[src/rtl/res_bcd_fmt_pkg.sv]
// Shared definitions for the result-to-BCD formatter: FSM state
// encoding, the blank digit code and the double-dabble threshold.
package res_fmt_pkg;

  // Conversion sequencer states
  typedef enum logic [1:0] {
    IDLE,
    ABS,
    SHIFT,
    FIN
  } fmt_state_t;

  // Digit code the seven-segment driver renders as an unlit digit
  localparam logic [3:0] BCD_BLANK = 4'hF;

  // Double-dabble correction threshold: digits at or above this get +3
  localparam logic [3:0] DD_ADJ_TH = 4'd5;

endpackage

[src/rtl/res_bcd_fmt_dd_digit_adj.sv]
// Double-dabble digit corrector: adds 3 to a BCD digit that is 5 or
// more, so the following left shift carries correctly into the next digit.
import res_fmt_pkg::*;

module dd_digit_adj (
  input  logic [3:0] din,
  output logic [3:0] dout
);

  // Add-3-if-at-least-5 correction
  always_comb begin
    dout = din;
    if (din >= DD_ADJ_TH) begin
      dout = din + 4'd3;
    end
  end

endmodule

[src/rtl/res_bcd_fmt.sv]
// Result formatter: captures a signed ALU result on res_vld, takes its
// magnitude, converts it to ND BCD digits with a bit-serial double-dabble
// and presents sign, overflow error and digits to the display driver.
// Optional build macro RES_BCD_FMT_BLANK_EN: blank leading zero digits
// (and show all-blank on overflow) instead of raw BCD.
import res_fmt_pkg::*;

module res_bcd_fmt #(
  parameter int W  = 8,
  parameter int ND = 3
) (
  input  logic            clk,
  input  logic            rst,
  input  logic            res_vld,
  input  logic [W-1:0]    res,
  input  logic            ovf,
  output logic            busy,
  output logic            out_vld,
  output logic            neg,
  output logic            err,
  output logic [4*ND-1:0] bcd
);

  localparam int CW = $clog2(W + 1);
  localparam int BW = 4 * ND;

`ifdef RES_BCD_FMT_BLANK_EN
  localparam logic [BW-1:0] ERR_CODE = {ND{BCD_BLANK}};
`else
  localparam logic [BW-1:0] ERR_CODE = '0;
`endif

  fmt_state_t    state_q, state_d;
  logic [W-1:0]  mag_q, mag_d;
  logic [BW-1:0] scratch_q, scratch_d;
  logic [CW-1:0] cnt_q, cnt_d;
  logic          sign_q, sign_d;
  logic [BW-1:0] bcd_q, bcd_d;
  logic          neg_q, neg_d;
  logic          err_q, err_d;

  logic [BW-1:0]   scratch_adj;
  logic [BW+W-1:0] dd_vec;
  logic [BW+W-1:0] dd_shift;
  logic [BW-1:0]   scratch_shift;
  logic [W-1:0]    mag_shift;
  logic [BW-1:0]   bcd_fmt;

  // One corrector per digit of the BCD scratch register
  genvar g;
  generate
    for (g = 0; g < ND; g++) begin : g_adj
      dd_digit_adj u_adj (
        .din  (scratch_q[4*g +: 4]),
        .dout (scratch_adj[4*g +: 4])
      );
    end
  endgenerate

  // Corrected scratch and magnitude shifted left together as one word
  always_comb begin
    dd_vec        = {scratch_adj, mag_q};
    dd_shift      = dd_vec << 1;
    scratch_shift = dd_shift[BW+W-1:W];
    mag_shift     = dd_shift[W-1:0];
  end

`ifdef RES_BCD_FMT_BLANK_EN
  // Blank leading zero digits from the top down; digit 0 always shows
  always_comb begin
    logic leading;
    bcd_fmt = scratch_shift;
    leading = 1'b1;
    for (int i = ND - 1; i >= 1; i--) begin
      if (leading && (scratch_shift[4*i +: 4] == 4'd0)) begin
        bcd_fmt[4*i +: 4] = BCD_BLANK;
      end else begin
        leading = 1'b0;
      end
    end
  end
`else
  // Raw BCD digits including leading zeros
  always_comb begin
    bcd_fmt = scratch_shift;
  end
`endif

  // State and datapath registers; reset wins over any conversion
  always_ff @(posedge clk) begin
    if (rst) begin
      state_q   <= IDLE;
      mag_q     <= '0;
      scratch_q <= '0;
      cnt_q     <= '0;
      sign_q    <= 1'b0;
      bcd_q     <= '0;
      neg_q     <= 1'b0;
      err_q     <= 1'b0;
    end else begin
      state_q   <= state_d;
      mag_q     <= mag_d;
      scratch_q <= scratch_d;
      cnt_q     <= cnt_d;
      sign_q    <= sign_d;
      bcd_q     <= bcd_d;
      neg_q     <= neg_d;
      err_q     <= err_d;
    end
  end

  // Next-state and datapath updates; outputs load on entry to FIN so
  // they are already valid during the FIN cycle alongside out_vld
  always_comb begin
    state_d   = state_q;
    mag_d     = mag_q;
    scratch_d = scratch_q;
    cnt_d     = cnt_q;
    sign_d    = sign_q;
    bcd_d     = bcd_q;
    neg_d     = neg_q;
    err_d     = err_q;

    case (state_q)
      IDLE: begin
        if (res_vld) begin
          if (ovf) begin
            err_d   = 1'b1;
            neg_d   = 1'b0;
            bcd_d   = ERR_CODE;
            state_d = FIN;
          end else begin
            mag_d   = res;
            sign_d  = res[W-1];
            state_d = ABS;
          end
        end
      end

      ABS: begin
        if (sign_q) begin
          mag_d = ~mag_q + {{(W-1){1'b0}}, 1'b1};
        end
        scratch_d = '0;
        cnt_d     = CW'(W);
        state_d   = SHIFT;
      end

      SHIFT: begin
        scratch_d = scratch_shift;
        mag_d     = mag_shift;
        cnt_d     = cnt_q - CW'(1);
        if (cnt_q == CW'(1)) begin
          bcd_d   = bcd_fmt;
          neg_d   = sign_q;
          err_d   = 1'b0;
          state_d = FIN;
        end
      end

      FIN: begin
        state_d = IDLE;
      end

      default: begin
        state_d = IDLE;
      end
    endcase
  end

  // Status and result outputs
  always_comb begin
    busy    = (state_q != IDLE);
    out_vld = (state_q == FIN);
    neg     = neg_q;
    err     = err_q;
    bcd     = bcd_q;
  end

endmodule
[config.mk]
export PLATFORM = asap7
export DESIGN_NAME = res_bcd_fmt
export DESIGN_NICKNAME = d
export VERILOG_FILES = /design/src/rtl/res_bcd_fmt_pkg.sv /design/src/rtl/res_bcd_fmt_dd_digit_adj.sv /design/src/rtl/res_bcd_fmt.sv
export SDC_FILE = /design/constraint.sdc
export NUM_CORES = 1
export LEC_CHECK = 0
export CORE_AREA = 1 1 8.3 9.2
export CORNER = BC
export CTS_CLUSTER_DIAMETER = 8
export DETAILED_ROUTE_END_ITERATION = 10
export DIE_AREA = 0 0 9.3 10.2
export DONT_BUFFER_PORTS = 1
export PLACE_DENSITY = 0.8
export SLEW_MARGIN = 20
export SYNTH_ARGS = -nofsm -noshare
export SYNTH_HDL_FRONTEND = slang
export SYNTH_SLANG_ARGS = --single-unit
export TNS_END_PERCENT = 10
[constraint.sdc]
# times in ps, capacitances in fF
create_clock -name clk -period 250 [get_ports clk]
set_clock_uncertainty 10 [all_clocks]
set_input_delay 25 -clock clk [delete_from_list [all_inputs] [get_ports clk]]
set_output_delay 25 -clock clk [all_outputs]
set_load 0.5 [all_outputs]
After elaboration in Yosys (flattened, before gate mapping)
Index checks and enable logic that the tools add are counted.

Input port bits: 12. Output and inout bits: 16. Word-level logic and storage cells: 61. Register bits: 41.

Add/sub/neg operators: 5. Equality and inequality tests: 9. Magnitude comparators: 3. Reductions and logical operators: 9. Bitwise logic cells: 2. Muxes and demuxes: 25.

Operators with widths (number): 12-bit one-hot mux with 2 select lines (2); 12-bit two-way mux (3); 8-bit two-way mux (3); 8-bit one-hot mux with 3 select lines (1); 4-bit by 3-bit >= comparator with 1-bit output (second input constant) (3); 2-bit inequality test (second input constant) (5); 4-bit by 2-bit adder with 4-bit output (second input constant) (2); 8-bit by 1-bit adder with 8-bit output (second input constant) (1); 4-bit two-way mux (2); 8-bit NOT (1); 2-bit one-hot mux with 4 select lines (1); 4-bit one-hot mux with 2 select lines (1); 4-bit AND reduction (2); 1-bit two-way mux (6); 2-bit two-way mux (3); 2-bit nonzero test (3); 2-bit equality test (second input constant) (2); 4-bit by 1-bit equality test with 1-bit output (second input constant) (1); 1-bit one-hot mux with 2 select lines (2); 4-bit by 1-bit subtractor with 4-bit output (second input constant) (1); 3-bit by 2-bit adder with 3-bit output (second input constant) (1); 3-bit two-way mux (1); 3-bit AND reduction (1); 3-bit nonzero test (1); other kinds (4) (4).

Logic depth before layout (Yosys ltp)
Gate-level depths: netlist of the first run.

Word-level depth: 4. Mapped depth: 7. Gate-level depth less buffers: 5.

By module
From an unflattened synthesis of the first run, not the netlist that was laid out.

Cell total of the unflattened synthesis: 319. Area, all modules: 36.917 um^2.

Modules (own cells, without submodules): res_bcd_fmt (instances 1, cells an instance 280, area an instance 33.067 um^2); dd_digit_adj (instances 3, cells an instance 13, area an instance 1.283 um^2).

Least setup slack after synthesis of the first run
Ideal clock, no wire load.

Path kind: register to register. Start point: register cnt_q[0]. End point: register bcd_q[11], in the netlist bcd[11]. Setup slack: 67.9 ps. Data arrival time: 157.1 ps. Library setup time: 15.0 ps. Cell stages (with the launch flop): 7. Data required time: 225.0 ps. Cell sequence: DFFHQNx1 -> INVx1 -> AND5x2 -> OA21x2 -> BUFx6f -> AND3x1 -> AO21x2.

Word-level cells in the longest chain between the ends: 3.

RTL lines: from (decl) (RTL line res_bcd_fmt.sv:36) `logic [CW-1:0] cnt_q, cnt_d;`; from (signal assigned) (RTL line res_bcd_fmt.sv:104) `cnt_q <= cnt_d;`; 4-bit by 1-bit equality test with 1-bit output (RTL line res_bcd_fmt.sv:153) `if (cnt_q == CW'(1)) begin`; 2-bit inequality test (no source line); 4-bit AND reduction (no source line); to (signal assigned) (RTL line res_bcd_fmt.sv:97) `bcd_q <= '0;`; to (signal assigned) (RTL line res_bcd_fmt.sv:106) `bcd_q <= bcd_d;`; to (decl) (RTL line res_bcd_fmt.sv:38) `logic [BW-1:0] bcd_q, bcd_d;`.

No other way between the ends. A chain may end at the register's enable or synchronous reset.

Final worst setup path of the first run
Start point: register state_q[0]. End point: register mag_q[3].

Word-level cells in the longest chain between the ends: 3. Elaborated cells between the ends (all ways): 9. Those cells by class: 5 x eq/ne; 1 x mux; 3 x reduce/logical.

RTL lines: from (decl) (RTL line res_bcd_fmt.sv:33) `fmt_state_t state_q, state_d;`; from (signal assigned) (RTL line res_bcd_fmt.sv:101) `state_q <= state_d;`; 2-bit by 1-bit equality test with 1-bit output (tied with other cells) (RTL line res_bcd_fmt.sv:124) `case (state_q)`; 2-bit inequality test (no source line) or 3-bit nonzero test (tied branches); 4-bit AND reduction (no source line); to (signal assigned) (RTL line res_bcd_fmt.sv:102) `mag_q <= mag_d;`; to (decl) (RTL line res_bcd_fmt.sv:34) `logic [W-1:0] mag_q, mag_d;`.

Parallel ways exist; a longest one is shown, timed or not.

==> qor.yml, run 1 <==
flow_run:
  max-cap-violations: 0
critical_path:
  end_kind: "register"
  critPathLaunchType: "register"
  largest_stage_delay_on_the_critical_path_ps: 59
  critical_path.slowest_cell: "DFFHQNx1_ASAP7_75t_R"
  cp_max_fo: 21
  worstSetupPathType: "register to register"
  timing.critical_path.cells: "BUFx3 > NAND2x1 > OA21x2 > AO32x1 > AO21x1 > BUFx2 > AO32x1"
  timing.critical_path.required_ps: 272
  path_common_cell: "AO32x1_ASAP7_75t_R"
  arrival_ps: 226
timing:
  pin_slew_with_the_least_headroom_to_its_limit_ps: 68.8
  fin_crit_sh_pct: 81.4
  finalCriticalPeriod_ps: 204
  timing.fmax_mhz: 4910
  finalHoldViolations: 0
  max_slew_margin_pct: 78.5
  setup-tns-final_ps: 0
  rsz0062_at_grt: "no"
  final_max_slew_viol_count: 0
  setup_viol: 0
grt:
  grt_max_degree: 22
  first_global_vias: 2288
  grt_first_pass_wirelength_um: 1030
  globalRouteTotalUtil_pct: 8.34
  overflow: 0
pwr:
  power_density_of_the_placed_cells_mw_per_mm2: 16100
  p_leak_nw: 23.7
  vdd_ir_drop_max_v: 0.00363
clocking:
  clkSlewWorstSetupHoldPaths_ps: 29
  post_cts_resize_count: 0
  cts_setup_buffers: 0
  clock-root-buffer: "BUFx2_ASAP7_75t_R"
  cts_tree: "built"
  clock-sinks: 41
  cts_inserted_buffers: 5
  clock_latency_ps: 41
  ctsHtreeMaxLevel: 2
  clock_path_buffers: 2
  post_cts_hold_buffer_count: 17
detailed_routing:
  drt_first_pass_iters: 3
  top_signal_layer_used: "M5"
  routedLengthm2_um: 240
  drc_errors: 0
  post_drt_via_cell_ratio: 6.99
  detail_route.wl_per_cell_um: 1.72
  finalWirelength_um: 632
  vias: 2567
  m4_wirelength_um: 58
  wl_m3_um: 317
  antenna_nets_post_route: 0
  drt_first_iter_violations: 33
yosys:
  synth_cell_types: 30
  seq_area_frac_synth_pct: 33.8
  synth_top_area_share_pct: 33.8
  synth.avg_cell_area_um2: 0.120
  synth.area.top_cells: "DFFHQNx1_ASAP7_75t_R (34%), AO21x1_ASAP7_75t_R (6.4%), OR3x1_ASAP7_75t_R (6.4%), NAND2x1_ASAP7_75t_R (5.7%), INVx1_ASAP7_75t_R (5.4%)"
  synthesis.yosys.warnings: 1
  synthCells: 294
  synth_fp_nets: 306
  synth.largest_area_cell: "DFFHQNx1_ASAP7_75t_R"
  ys_ff_latch: 41
  syn-cell-area_um2: 35.4
worst_hold_path:
  min_delay_worst_type: "input port to register"
cells_and_area:
  post-route-util_pct: 65.0
  antenna_cells: 0
  num-fill-cells: 328
  regArea_um2: 12.0
  multiInputGateArea_um2: 19.6
  synthToLayoutAreaGrowth_pct: 7.75
  final_net_count: 318
  layout-drive-gt1-share_pct: 30.0
placed_design:
  place_hpwl_um: 447
  finalWeightedCongestion: 0.539
  portBuffers: 0
floorplan:
  coreArea_um2: 58.6
  num_io_pins: 28
  floorplan.die_area_um2: 94.9
  start_util_pct: 60.4
  die_h_um: 10.2
  placement_rows: 30
  die-width_um: 9.30
outcome:
  outcome: "finished clean"
-- area by class of cell --
| cell class | instances | area share, % |
|---|---|---|
| clock buffer | 7 | 2.41 |
| clock inverter | 1 | 0.191 |
| timing repair buffer | 22 | 4.51 |
| tap | 60 | 4.59 |
| sequential | 41 | 31.4 |
| inverter | 46 | 5.47 |
| multi-input combinational | 190 | 51.5 |
-- path summary, 6_finish.rpt --
| path | startpoint | to | slack, ps | depth (start not counted) |
|---|---|---|---|---|
| worst min register to register | bcd[2] | bcd[2] | 27 | 1 |
| worst max-delay path | state_q[0] | mag_q[3] | 46 | 7 |
| worst max register to register | state_q[0] | mag_q[3] | 46 | 7 |
| worst min-delay path | res[4] | mag_q[4] | 2 | 3 |
-- registers in the layout, indices dropped and copies added, names as in the netlist --
signal / count
bcd: 12
scratch_q: 12
mag_q: 8
cnt_q: 4
state_q: 2
err: 1
neg: 1
sign_q: 1
-- metal layers --
metal	track usage, %	up-vias
M6	0	0
M3	18.0	144
M5	2.48	0
M2	17.3	1371
M7	0	-
M1	-	1036
M4	2.61	16
-- kinds of logic (layout without fill, tap and decap cells) --
group / count (synthesis) / count (layout) / share of synthesized area, %
buffers and inverters: 63 / 76 / 10.8
and+or+nand+nor: 103 / 103 / 27.5
xor gates and xnor gates: 4 / 4 / 1.81
DFF: 41 / 41 / 33.8
AOI/OAI and AO/OA: 83 / 83 / 26.1
-- power breakdown --
part | switching [mW] | internal, mW
Sequential | 0.0165 | 0.265
Combinational | 0.0768 | 0.0750
Clock | 0.0874 | 0.0922
-- stage by stage --
| step | worst slack (ps) | hold slack (ps) | area [um2] | cells | total power [mW] |
|---|---|---|---|---|---|
| final | 46.5 | 1.95 | 38.1 | 367 | 0.613 |
| after global placement | 52.4 | 11.5 | 35.8 | 341 | 0.430 |
| after global routing | 41.9 | 0.834 | 38.1 | 367 | 0.628 |
| after detailed placement | 50.4 | 11.8 | 35.8 | 341 | 0.431 |
| after floorplan | 67.9 | 24.4 | 35.4 | 294 | 0.429 |
| after CTS | 48.2 | 0.735 | 38.1 | 366 | 0.613 |
-- cell usage after synthesis (all sizes together) --
master and count:
AND2 19, AND3 19, AND4 2, AND5 2, AO21 27, AO22 1, AO221 5, AO222 1
AO32 9, AOI21 1, BUF 17, DFFHQN 41, INV 46, NAND2 26, NOR2 5, OA21 12
OA211 14, OAI21 3, OAI22 10, OR2 4, OR3 26, XNOR2 3, XOR2 1
-- critical path: cells and delay by family (launching register included) --
family | cells | cell delay, ps
AO/OA/AOI/OAI | 4 | 63
buffers and inverters | 2 | 49
flip-flops | 1 | 59
AND/OR/NAND/NOR | 1 | 13
-- cell usage in the layout (no fill, tap or decap) --
cell and instances:
INVx1_ASAP7_75t_R 44, DFFHQNx1_ASAP7_75t_R 41, AO21x1_ASAP7_75t_R 26, OR3x1_ASAP7_75t_R 26, NAND2x1_ASAP7_75t_R 23, BUFx2_ASAP7_75t_R 23
AND3x1_ASAP7_75t_R 19, AND2x2_ASAP7_75t_R 17, OA211x2_ASAP7_75t_R 14, OA21x2_ASAP7_75t_R 12, OAI22x1_ASAP7_75t_R 10, AO32x1_ASAP7_75t_R 9
NOR2x1_ASAP7_75t_R 5, AO221x1_ASAP7_75t_R 5, OR2x2_ASAP7_75t_R 4, XNOR2x2_ASAP7_75t_R 3, NAND2x2_ASAP7_75t_R 3, OAI21x1_ASAP7_75t_R 3
BUFx3_ASAP7_75t_R 3, INVx3_ASAP7_75t_R 2, AND2x4_ASAP7_75t_R 2, AND4x1_ASAP7_75t_R 2, AND5x2_ASAP7_75t_R 2, INVx4_ASAP7_75t_R 1
AOI21x1_ASAP7_75t_R 1, XOR2x2_ASAP7_75t_R 1, AO222x2_ASAP7_75t_R 1, AO22x1_ASAP7_75t_R 1, AO21x2_ASAP7_75t_R 1, BUFx24_ASAP7_75t_R 1
BUFx4f_ASAP7_75t_R 1, BUFx6f_ASAP7_75t_R 1
Power figures use the tool's default switching activity.
==> run 2: changes to the inputs <==
==> constraint.sdc (replaced) <==
# times in ps, capacitances in fF
create_clock -name clk -period 210 [get_ports clk]
set_clock_uncertainty 10 [all_clocks]
set_input_delay 21 -clock clk [delete_from_list [all_inputs] [get_ports clk]]
set_output_delay 21 -clock clk [all_outputs]
set_load 0.5 [all_outputs]
==> qor.yml, run 2 (synthesis gave the netlist of run 1 again) <==
outcome:
  outcome: "finished clean"  # unchanged
cells_and_area:
  layout.cells.most_common_list: "INVx1_ASAP7_75t_R (44), DFFHQNx1_ASAP7_75t_R (41), BUFx2_ASAP7_75t_R (28)"  # was INVx1_ASAP7_75t_R (44), DFFHQNx1_ASAP7_75t_R (41), AO21x1_ASAP7_75t_R (26), OR3x1_ASAP7_75t_R (26)
  layout-drive-gt1-share_pct: 31.7  # was 30.0%
  antenna_cells: 0  # unchanged
  post_layout_cell_count: 375  # was 367
  post-route-util_pct: 66.0  # was 65.0%
  final_common_cell: "INVx1_ASAP7_75t_R"  # unchanged
  final_net_count: 326  # was 318
  synthToLayoutAreaGrowth_pct: 9.31  # was 7.75%
critical_path:
  arrival_ps: 207  # was 226 ps
  worstSetupPathType: "register to register"  # unchanged
  cp_max_fo: 19  # was 21
  timing.critical_path.required_ps: 227  # was 272 ps
  critPathLaunchType: "register"  # unchanged
  timing.reg2reg.worst_path_depth: 5  # was 7
  reg2reg_setup_slack_ps: 20  # was 46 ps
  end_kind: "register"  # unchanged
pwr:
  vdd_ir_drop_max_v: 0.00391  # was 0.00363 V
  power_density_of_the_placed_cells_mw_per_mm2: 18700  # was 16100 mW/mm2
  overall_power_of_the_completed_layout_mw: 0.723  # was 0.613 mW
  p_leak_nw: 24.2  # was 23.7 nW
clocking:
  cts_tree: "built"  # unchanged
  clock-sinks: 41  # unchanged
  clock-root-buffer: "BUFx2_ASAP7_75t_R"  # unchanged
  clock_latency_ps: 40  # was 41 ps
  clock_path_buffers: 2  # unchanged
  cts_setup_buffers: 0  # unchanged
  ctsHtreeMaxLevel: 2  # unchanged
  clkSlewWorstSetupHoldPaths_ps: 29  # about the same
  cts_inserted_buffers: 5  # unchanged
  post_cts_hold_buffer_count: 21  # was 17
  post_cts_resize_count: 0  # unchanged
detailed_routing:
  routedLengthm2_um: 235  # was 240 um
  drt_first_iter_violations: 62  # was 33
  m4_wirelength_um: 71  # was 58 um
  antenna_nets_post_route: 0  # unchanged
  post_drt_via_cell_ratio: 6.94  # was 6.99
  detail_route.wl_per_cell_um: 1.66  # was 1.72 um
  finalWirelength_um: 623  # was 632 um
  drc_errors: 0  # unchanged
  vias: 2603  # was 2567
  top_signal_layer_used: "M5"  # unchanged
  drt_first_pass_iters: 3  # unchanged
  wl_m3_um: 304  # was 317 um
grt:
  globalRouteTotalUtil_pct: 8.30  # was 8.34%
  grt_first_pass_wirelength_um: 1020  # was 1030 um
  grt_max_degree: 20  # was 22
  overflow: 0  # unchanged
  first_global_vias: 2324  # was 2288
floorplan:
  placement_rows: 30  # unchanged
  num_io_pins: 28  # unchanged
  die_h_um: 10.2  # unchanged
  die-width_um: 9.30  # unchanged
  start_util_pct: 60.4  # unchanged
  floorplan.die_area_um2: 94.9  # unchanged
  coreArea_um2: 58.6  # unchanged
flow_run:
  max-cap-violations: 0  # unchanged
timing:
  timing.fmax_mhz: 5280  # was 4910 MHz
  setup-tns-final_ps: 0  # unchanged
  finalCriticalPeriod_ps: 190  # was 204 ps
  final_max_slew_viol_count: 0  # unchanged
  max_slew_margin_pct: 76.0  # was 78.5%
  fin_crit_sh_pct: 90.2  # was 81.4%
  setup_viol: 0  # unchanged
  rsz0062_at_grt: "no"  # unchanged
  pin_slew_with_the_least_headroom_to_its_limit_ps: 76.7  # was 68.8 ps
  finalHoldViolations: 0  # unchanged
  final.hold.worst_slack_ps: 2.74  # was 1.95 ps
worst_hold_path:
  worstHoldPathCells: 2  # was 3
  min_delay_worst_type: "input port to register"  # unchanged
placed_design:
  finalWeightedCongestion: 0.526  # was 0.539
  placedCellCount: 345  # was 341
  place_hpwl_um: 455  # was 447 um
  portBuffers: 0  # unchanged
-- run 2: changes by cell type in the layout (fill, tap and decap cells not counted), sizes merged --
| cell | before | now |
|---|---|---|
| INV | 47 | 46 |
| BUF | 29 | 38 |
-- run 2: power breakdown --
group / switching, mW / total, mW / internal (mW)
clock network: 0.0974 / 0.200 / 0.103
logic: 0.0929 / 0.188 / 0.0953
registers: 0.0194 / 0.334 / 0.315
-- run 2: worst paths after layout --
check	to	startpoint
hold reg to reg	bcd[2]	bcd[2]
setup reg to reg	scratch_q[6]	state_q[1]
setup / recovery	scratch_q[6]	state_q[1]
hold / removal	mag_q[0]	rst
-- run 2: stage by stage --
stage | cell area (um2) | worst slack (ps)
2_1_floorplan | 35.4 | 27.9
3_3_place_gp | 36.2 | 22.4
3_5_place_dp | 36.2 | 19.5
4_1_cts | 38.6 | 21.0
5_1_grt | 38.7 | 14.0
6_report | 38.7 | 20.5
-- run 2: cell type report --
| type | count | area (um2) |
|---|---|---|
| sequential | 41 | 12.0 |
| inverter | 46 | 2.08 |
| timing repair buffer | 30 | 2.36 |
| multi-input combinational | 190 | 19.6 |
| fill | 311 | 19.9 |
| tap | 60 | 1.75 |
| clock buffer | 8 | 0.904 |
-- run 2: routing by layer --
layer,GRT usage [%],vias to the layer above
M1,-,1052
M2,18.7,1357
M3,16.9,178
M4,2.57,16
M5,2.02,0
M6,0,0
M7,0,-
-- run 2: critical path: stages, from the launching register on --
cell,delay (ps)
DFFHQNx1_ASAP7_75t_R,63
INVx4_ASAP7_75t_R,9
BUFx6f_ASAP7_75t_R,19
AND2x2_ASAP7_75t_R,23
OR3x1_ASAP7_75t_R,35
OAI22x1_ASAP7_75t_R,15
==> run 3: changes to the inputs <==
--- a/config.mk
+++ b/config.mk
@@ -5,11 +5,12 @@
 export SDC_FILE = /design/constraint.sdc
 export NUM_CORES = 1
 export LEC_CHECK = 0
-export CORE_AREA = 1 1 8.3 9.2
+export ABC_AREA = 1
+export CORE_AREA = 1 1 8.5 9.5
 export CORNER = BC
 export CTS_CLUSTER_DIAMETER = 8
 export DETAILED_ROUTE_END_ITERATION = 10
-export DIE_AREA = 0 0 9.3 10.2
+export DIE_AREA = 0 0 9.5 10.5
 export DONT_BUFFER_PORTS = 1
 export PLACE_DENSITY = 0.8
 export SLEW_MARGIN = 20
==> qor.yml, run 3 <==
yosys:
  synth.top_cells.by_count: "NOR2x1_ASAP7_75t_R (66), DFFHQNx1_ASAP7_75t_R (41), INVx1_ASAP7_75t_R (37), OAI21x1_ASAP7_75t_R (33), AOI21x1_ASAP7_75t_R (27)"  # was INVx1_ASAP7_75t_R (44), DFFHQNx1_ASAP7_75t_R (41), AO21x1_ASAP7_75t_R (26), OR3x1_ASAP7_75t_R (26), NAND2x1_ASAP7_75t_R (23)
  syn-cell-area_um2: 37.8  # was 35.4 um2
  seq_area_frac_synth_pct: 31.6  # was 33.8%
  synth_async_sr_flop_share_pct: 0  # unchanged
  synth_cell_types: 28  # was 30
  synthCells: 310  # was 294
  synth_top_area_share_pct: 31.6  # was 33.8%
  synth.avg_cell_area_um2: 0.122  # was 0.120 um2
  synth.largest_area_cell: "DFFHQNx1_ASAP7_75t_R"  # unchanged
  synth_fp_nets: 322  # was 306
  ys_ff_latch: 41  # unchanged
  synthesis.yosys.warnings: 1  # unchanged
  ys_dominant_reg_cell: "DFFHQNx1_ASAP7_75t_R"  # unchanged
  yosysMostFrequentCell: "NOR2x1_ASAP7_75t_R"  # was INVx1_ASAP7_75t_R
  synth.area.top_cells: "DFFHQNx1_ASAP7_75t_R (32%), NOR2x1_ASAP7_75t_R (15%), OAI21x1_ASAP7_75t_R (10%), AOI21x1_ASAP7_75t_R (8.3%), NAND2x1_ASAP7_75t_R (5.3%)"  # was DFFHQNx1_ASAP7_75t_R (34%), AO21x1_ASAP7_75t_R (6.4%), OR3x1_ASAP7_75t_R (6.4%), NAND2x1_ASAP7_75t_R (5.7%), INVx1_ASAP7_75t_R (5.4%)
critical_path:
  end_kind: "register"  # unchanged
  timing.critical_path.from: "state_q[1]"  # unchanged
  critPathLaunchType: "register"  # unchanged
  worstSetupPathType: "register to register"  # unchanged
  critical_path.reg2reg.startpoint: "state_q[1]"  # unchanged
  arrival_ps: 227  # was 207 ps
  timing.critical_path.required_ps: 233  # was 227 ps
  cp_max_fo: 10  # was 19
cells_and_area:
  post_layout_cell_count: 403  # was 375
  post-route-util_pct: 67.5  # was 66.0%
  layout-drive-gt1-share_pct: 27.0  # was 31.7%
  synthToLayoutAreaGrowth_pct: 11.3  # was 9.31%
  final_net_count: 352  # was 326
  antenna_cells: 0  # unchanged
  final_common_cell: "NOR2x1_ASAP7_75t_R"  # was INVx1_ASAP7_75t_R
  layout.cells.most_common_list: "NOR2x1_ASAP7_75t_R (65), DFFHQNx1_ASAP7_75t_R (41), INVx1_ASAP7_75t_R (37)"  # was INVx1_ASAP7_75t_R (44), DFFHQNx1_ASAP7_75t_R (41), BUFx2_ASAP7_75t_R (28)
pwr:
  vdd_ir_drop_max_v: 0.00590  # was 0.00391 V
  overall_power_of_the_completed_layout_mw: 0.975  # was 0.723 mW
  p_leak_nw: 25.6  # was 24.2 nW
  power_density_of_the_placed_cells_mw_per_mm2: 23200  # was 18700 mW/mm2
timing:
  pin_slew_with_the_least_headroom_to_its_limit_ps: 109  # was 76.7 ps
  max_slew_margin_pct: 66.0  # was 76.0%
  fin_crit_sh_pct: 97.3  # was 90.2%
  setup_viol: 0  # unchanged
  setup-tns-final_ps: 0  # unchanged
  finalHoldViolations: 0  # unchanged
  final_max_slew_viol_count: 0  # unchanged
  finalCriticalPeriod_ps: 204  # was 190 ps
  timing.fmax_mhz: 4900  # was 5280 MHz
  rsz0062_at_grt: "yes"  # was no
detailed_routing:
  drt_first_pass_iters: 4  # was 3
  drt_first_iter_violations: 26  # was 62
  finalWirelength_um: 610  # was 623 um
  drc_errors: 0  # unchanged
  vias: 2425  # was 2603
  post_drt_via_cell_ratio: 6.02  # was 6.94
  detail_route.wl_per_cell_um: 1.51  # was 1.66 um
  antenna_nets_post_route: 0  # unchanged
grt:
  first_global_vias: 2412  # was 2324
  globalRouteTotalUtil_pct: 8.22  # was 8.30%
  grt_max_degree: 37  # was 20
  overflow: 0  # unchanged
  grt_first_pass_wirelength_um: 1060  # was 1020 um
clocking:
  ctsHtreeMaxLevel: 2  # unchanged
  cts_inserted_buffers: 5  # unchanged
  clock_latency_ps: 40  # about the same
  cts_tree: "built"  # unchanged
  clock-sinks: 41  # unchanged
  clock-root-buffer: "BUFx2_ASAP7_75t_R"  # unchanged
  clock_path_buffers: 2  # unchanged
  clkSlewWorstSetupHoldPaths_ps: 29  # about the same
placed_design:
  place_hpwl_um: 438  # was 455 um
  placedCellCount: 367  # was 345
  portBuffers: 0  # unchanged
  finalWeightedCongestion: 0.527  # was 0.526
floorplan:
  coreArea_um2: 62.4  # was 58.6 um2
  placement_rows: 31  # was 30
  num_io_pins: 28  # unchanged
  start_util_pct: 60.6  # was 60.4%
  floorplan.die_area_um2: 99.8  # was 94.9 um2
  die-width_um: 9.50  # was 9.30 um
  die_h_um: 10.5  # was 10.2 um
worst_hold_path:
  min_delay_worst_type: "input port to register"  # unchanged
  worstHoldStart: "ovf"  # was rst
outcome:
  outcome: "finished clean"  # unchanged
flow_run:
  max-cap-violations: 0  # unchanged
run 3: cell types whose count changed in the layout (fill, tap and decap cells not counted), sizes merged, moves of 5 or more:
cell | before | now
OAI21 | 3 | 33
OA21 | 12 | 19
AO221 | 5 | 0
AND3 | 19 | 6
OA211 | 14 | 0
BUF | 38 | 43
AND2 | 19 | 10
AO32 | 9 | 0
AOI21 | 1 | 27
NOR2 | 5 | 71
OR3 | 26 | 1
OAI22 | 10 | 0
AO21 | 27 | 9
run 3: kinds of logic after synthesis:
group,Yosys count,synth area share (%)
simple gates,120,30.5
flops,41,31.6
xor+xnor,5,2.12
buf+inv,54,9.18
compound gates,90,26.6
run 3: worst paths after layout:
path              endpoint  slack (ps)  depth (start not counted)
setup / recovery  mag_q[0]           6                          8
hold / removal    mag_q[0]           2                          5
setup reg to reg  mag_q[0]           6                          8
hold reg to reg        err          34                          1
run 3: final cells by class:
| class | instances | area [um2] |
|---|---|---|
| clock inverter | 1 | 0.0729 |
| timing repair buffer | 36 | 2.83 |
| fill | 327 | 20.3 |
| clock buffer | 7 | 0.919 |
| sequential | 41 | 12.0 |
| tap | 62 | 1.81 |
| multi-input combinational | 215 | 22.4 |
| inverter | 41 | 2.07 |
run 3: per-stage QoR:
step | hold slack, ps | worst slack, ps | area, um2
2_1_floorplan | 15.2 | 19.8 | 37.8
3_3_place_gp | 6.66 | 14.6 | 38.9
3_5_place_dp | 6.89 | 11.2 | 38.9
4_1_cts | 0.798 | 6.89 | 41.9
5_1_grt | 1.19 | -0.310 | 42.1
6_report | 1.84 | 5.74 | 42.1
run 3: timing repair:
| item | 4_1_cts | 5_1_grt |
|---|---|---|
| resized for setup | 0 | 2 |
| hold buffers | 27 | 0 |
| setup endpoints to repair | 0 | 4 |
| setup buffers | 0 | 1 |
| hold endpoints to repair | 15 | 0 |
run 3: worst max-delay path, cell delays in order (launching register included):
cell	delay, ps
DFFHQNx1_ASAP7_75t_R	49
BUFx3_ASAP7_75t_R	24
NAND2x2_ASAP7_75t_R	16
AOI21x1_ASAP7_75t_R	16
NOR2x2_ASAP7_75t_R	31
NAND3x1_ASAP7_75t_R	10
BUFx2_ASAP7_75t_R	17
AOI21x1_ASAP7_75t_R	8
BUFx2_ASAP7_75t_R	14
run 3: power by group:
group	switching, mW	internal (mW)	leakage (nW)
logic	0.232	0.144	18.1
registers	0.0316	0.352	6.68
clock network	0.106	0.110	0.810
total	0.370	0.605	25.6
run 3: metal layers:
layer | GRT usage [%] | vias up | routed length, um | share of wire, %
M1 | - | 1041 | - | -
M5 | 1.74 | 0 | 12 | 2.0
M4 | 2.67 | 18 | 50 | 8.2
M3 | 18.2 | 90 | 319 | 52
M2 | 17.0 | 1276 | 227 | 37
M7 | 0 | - | 0 | 0
M6 | 0 | 0 | 0 | 0
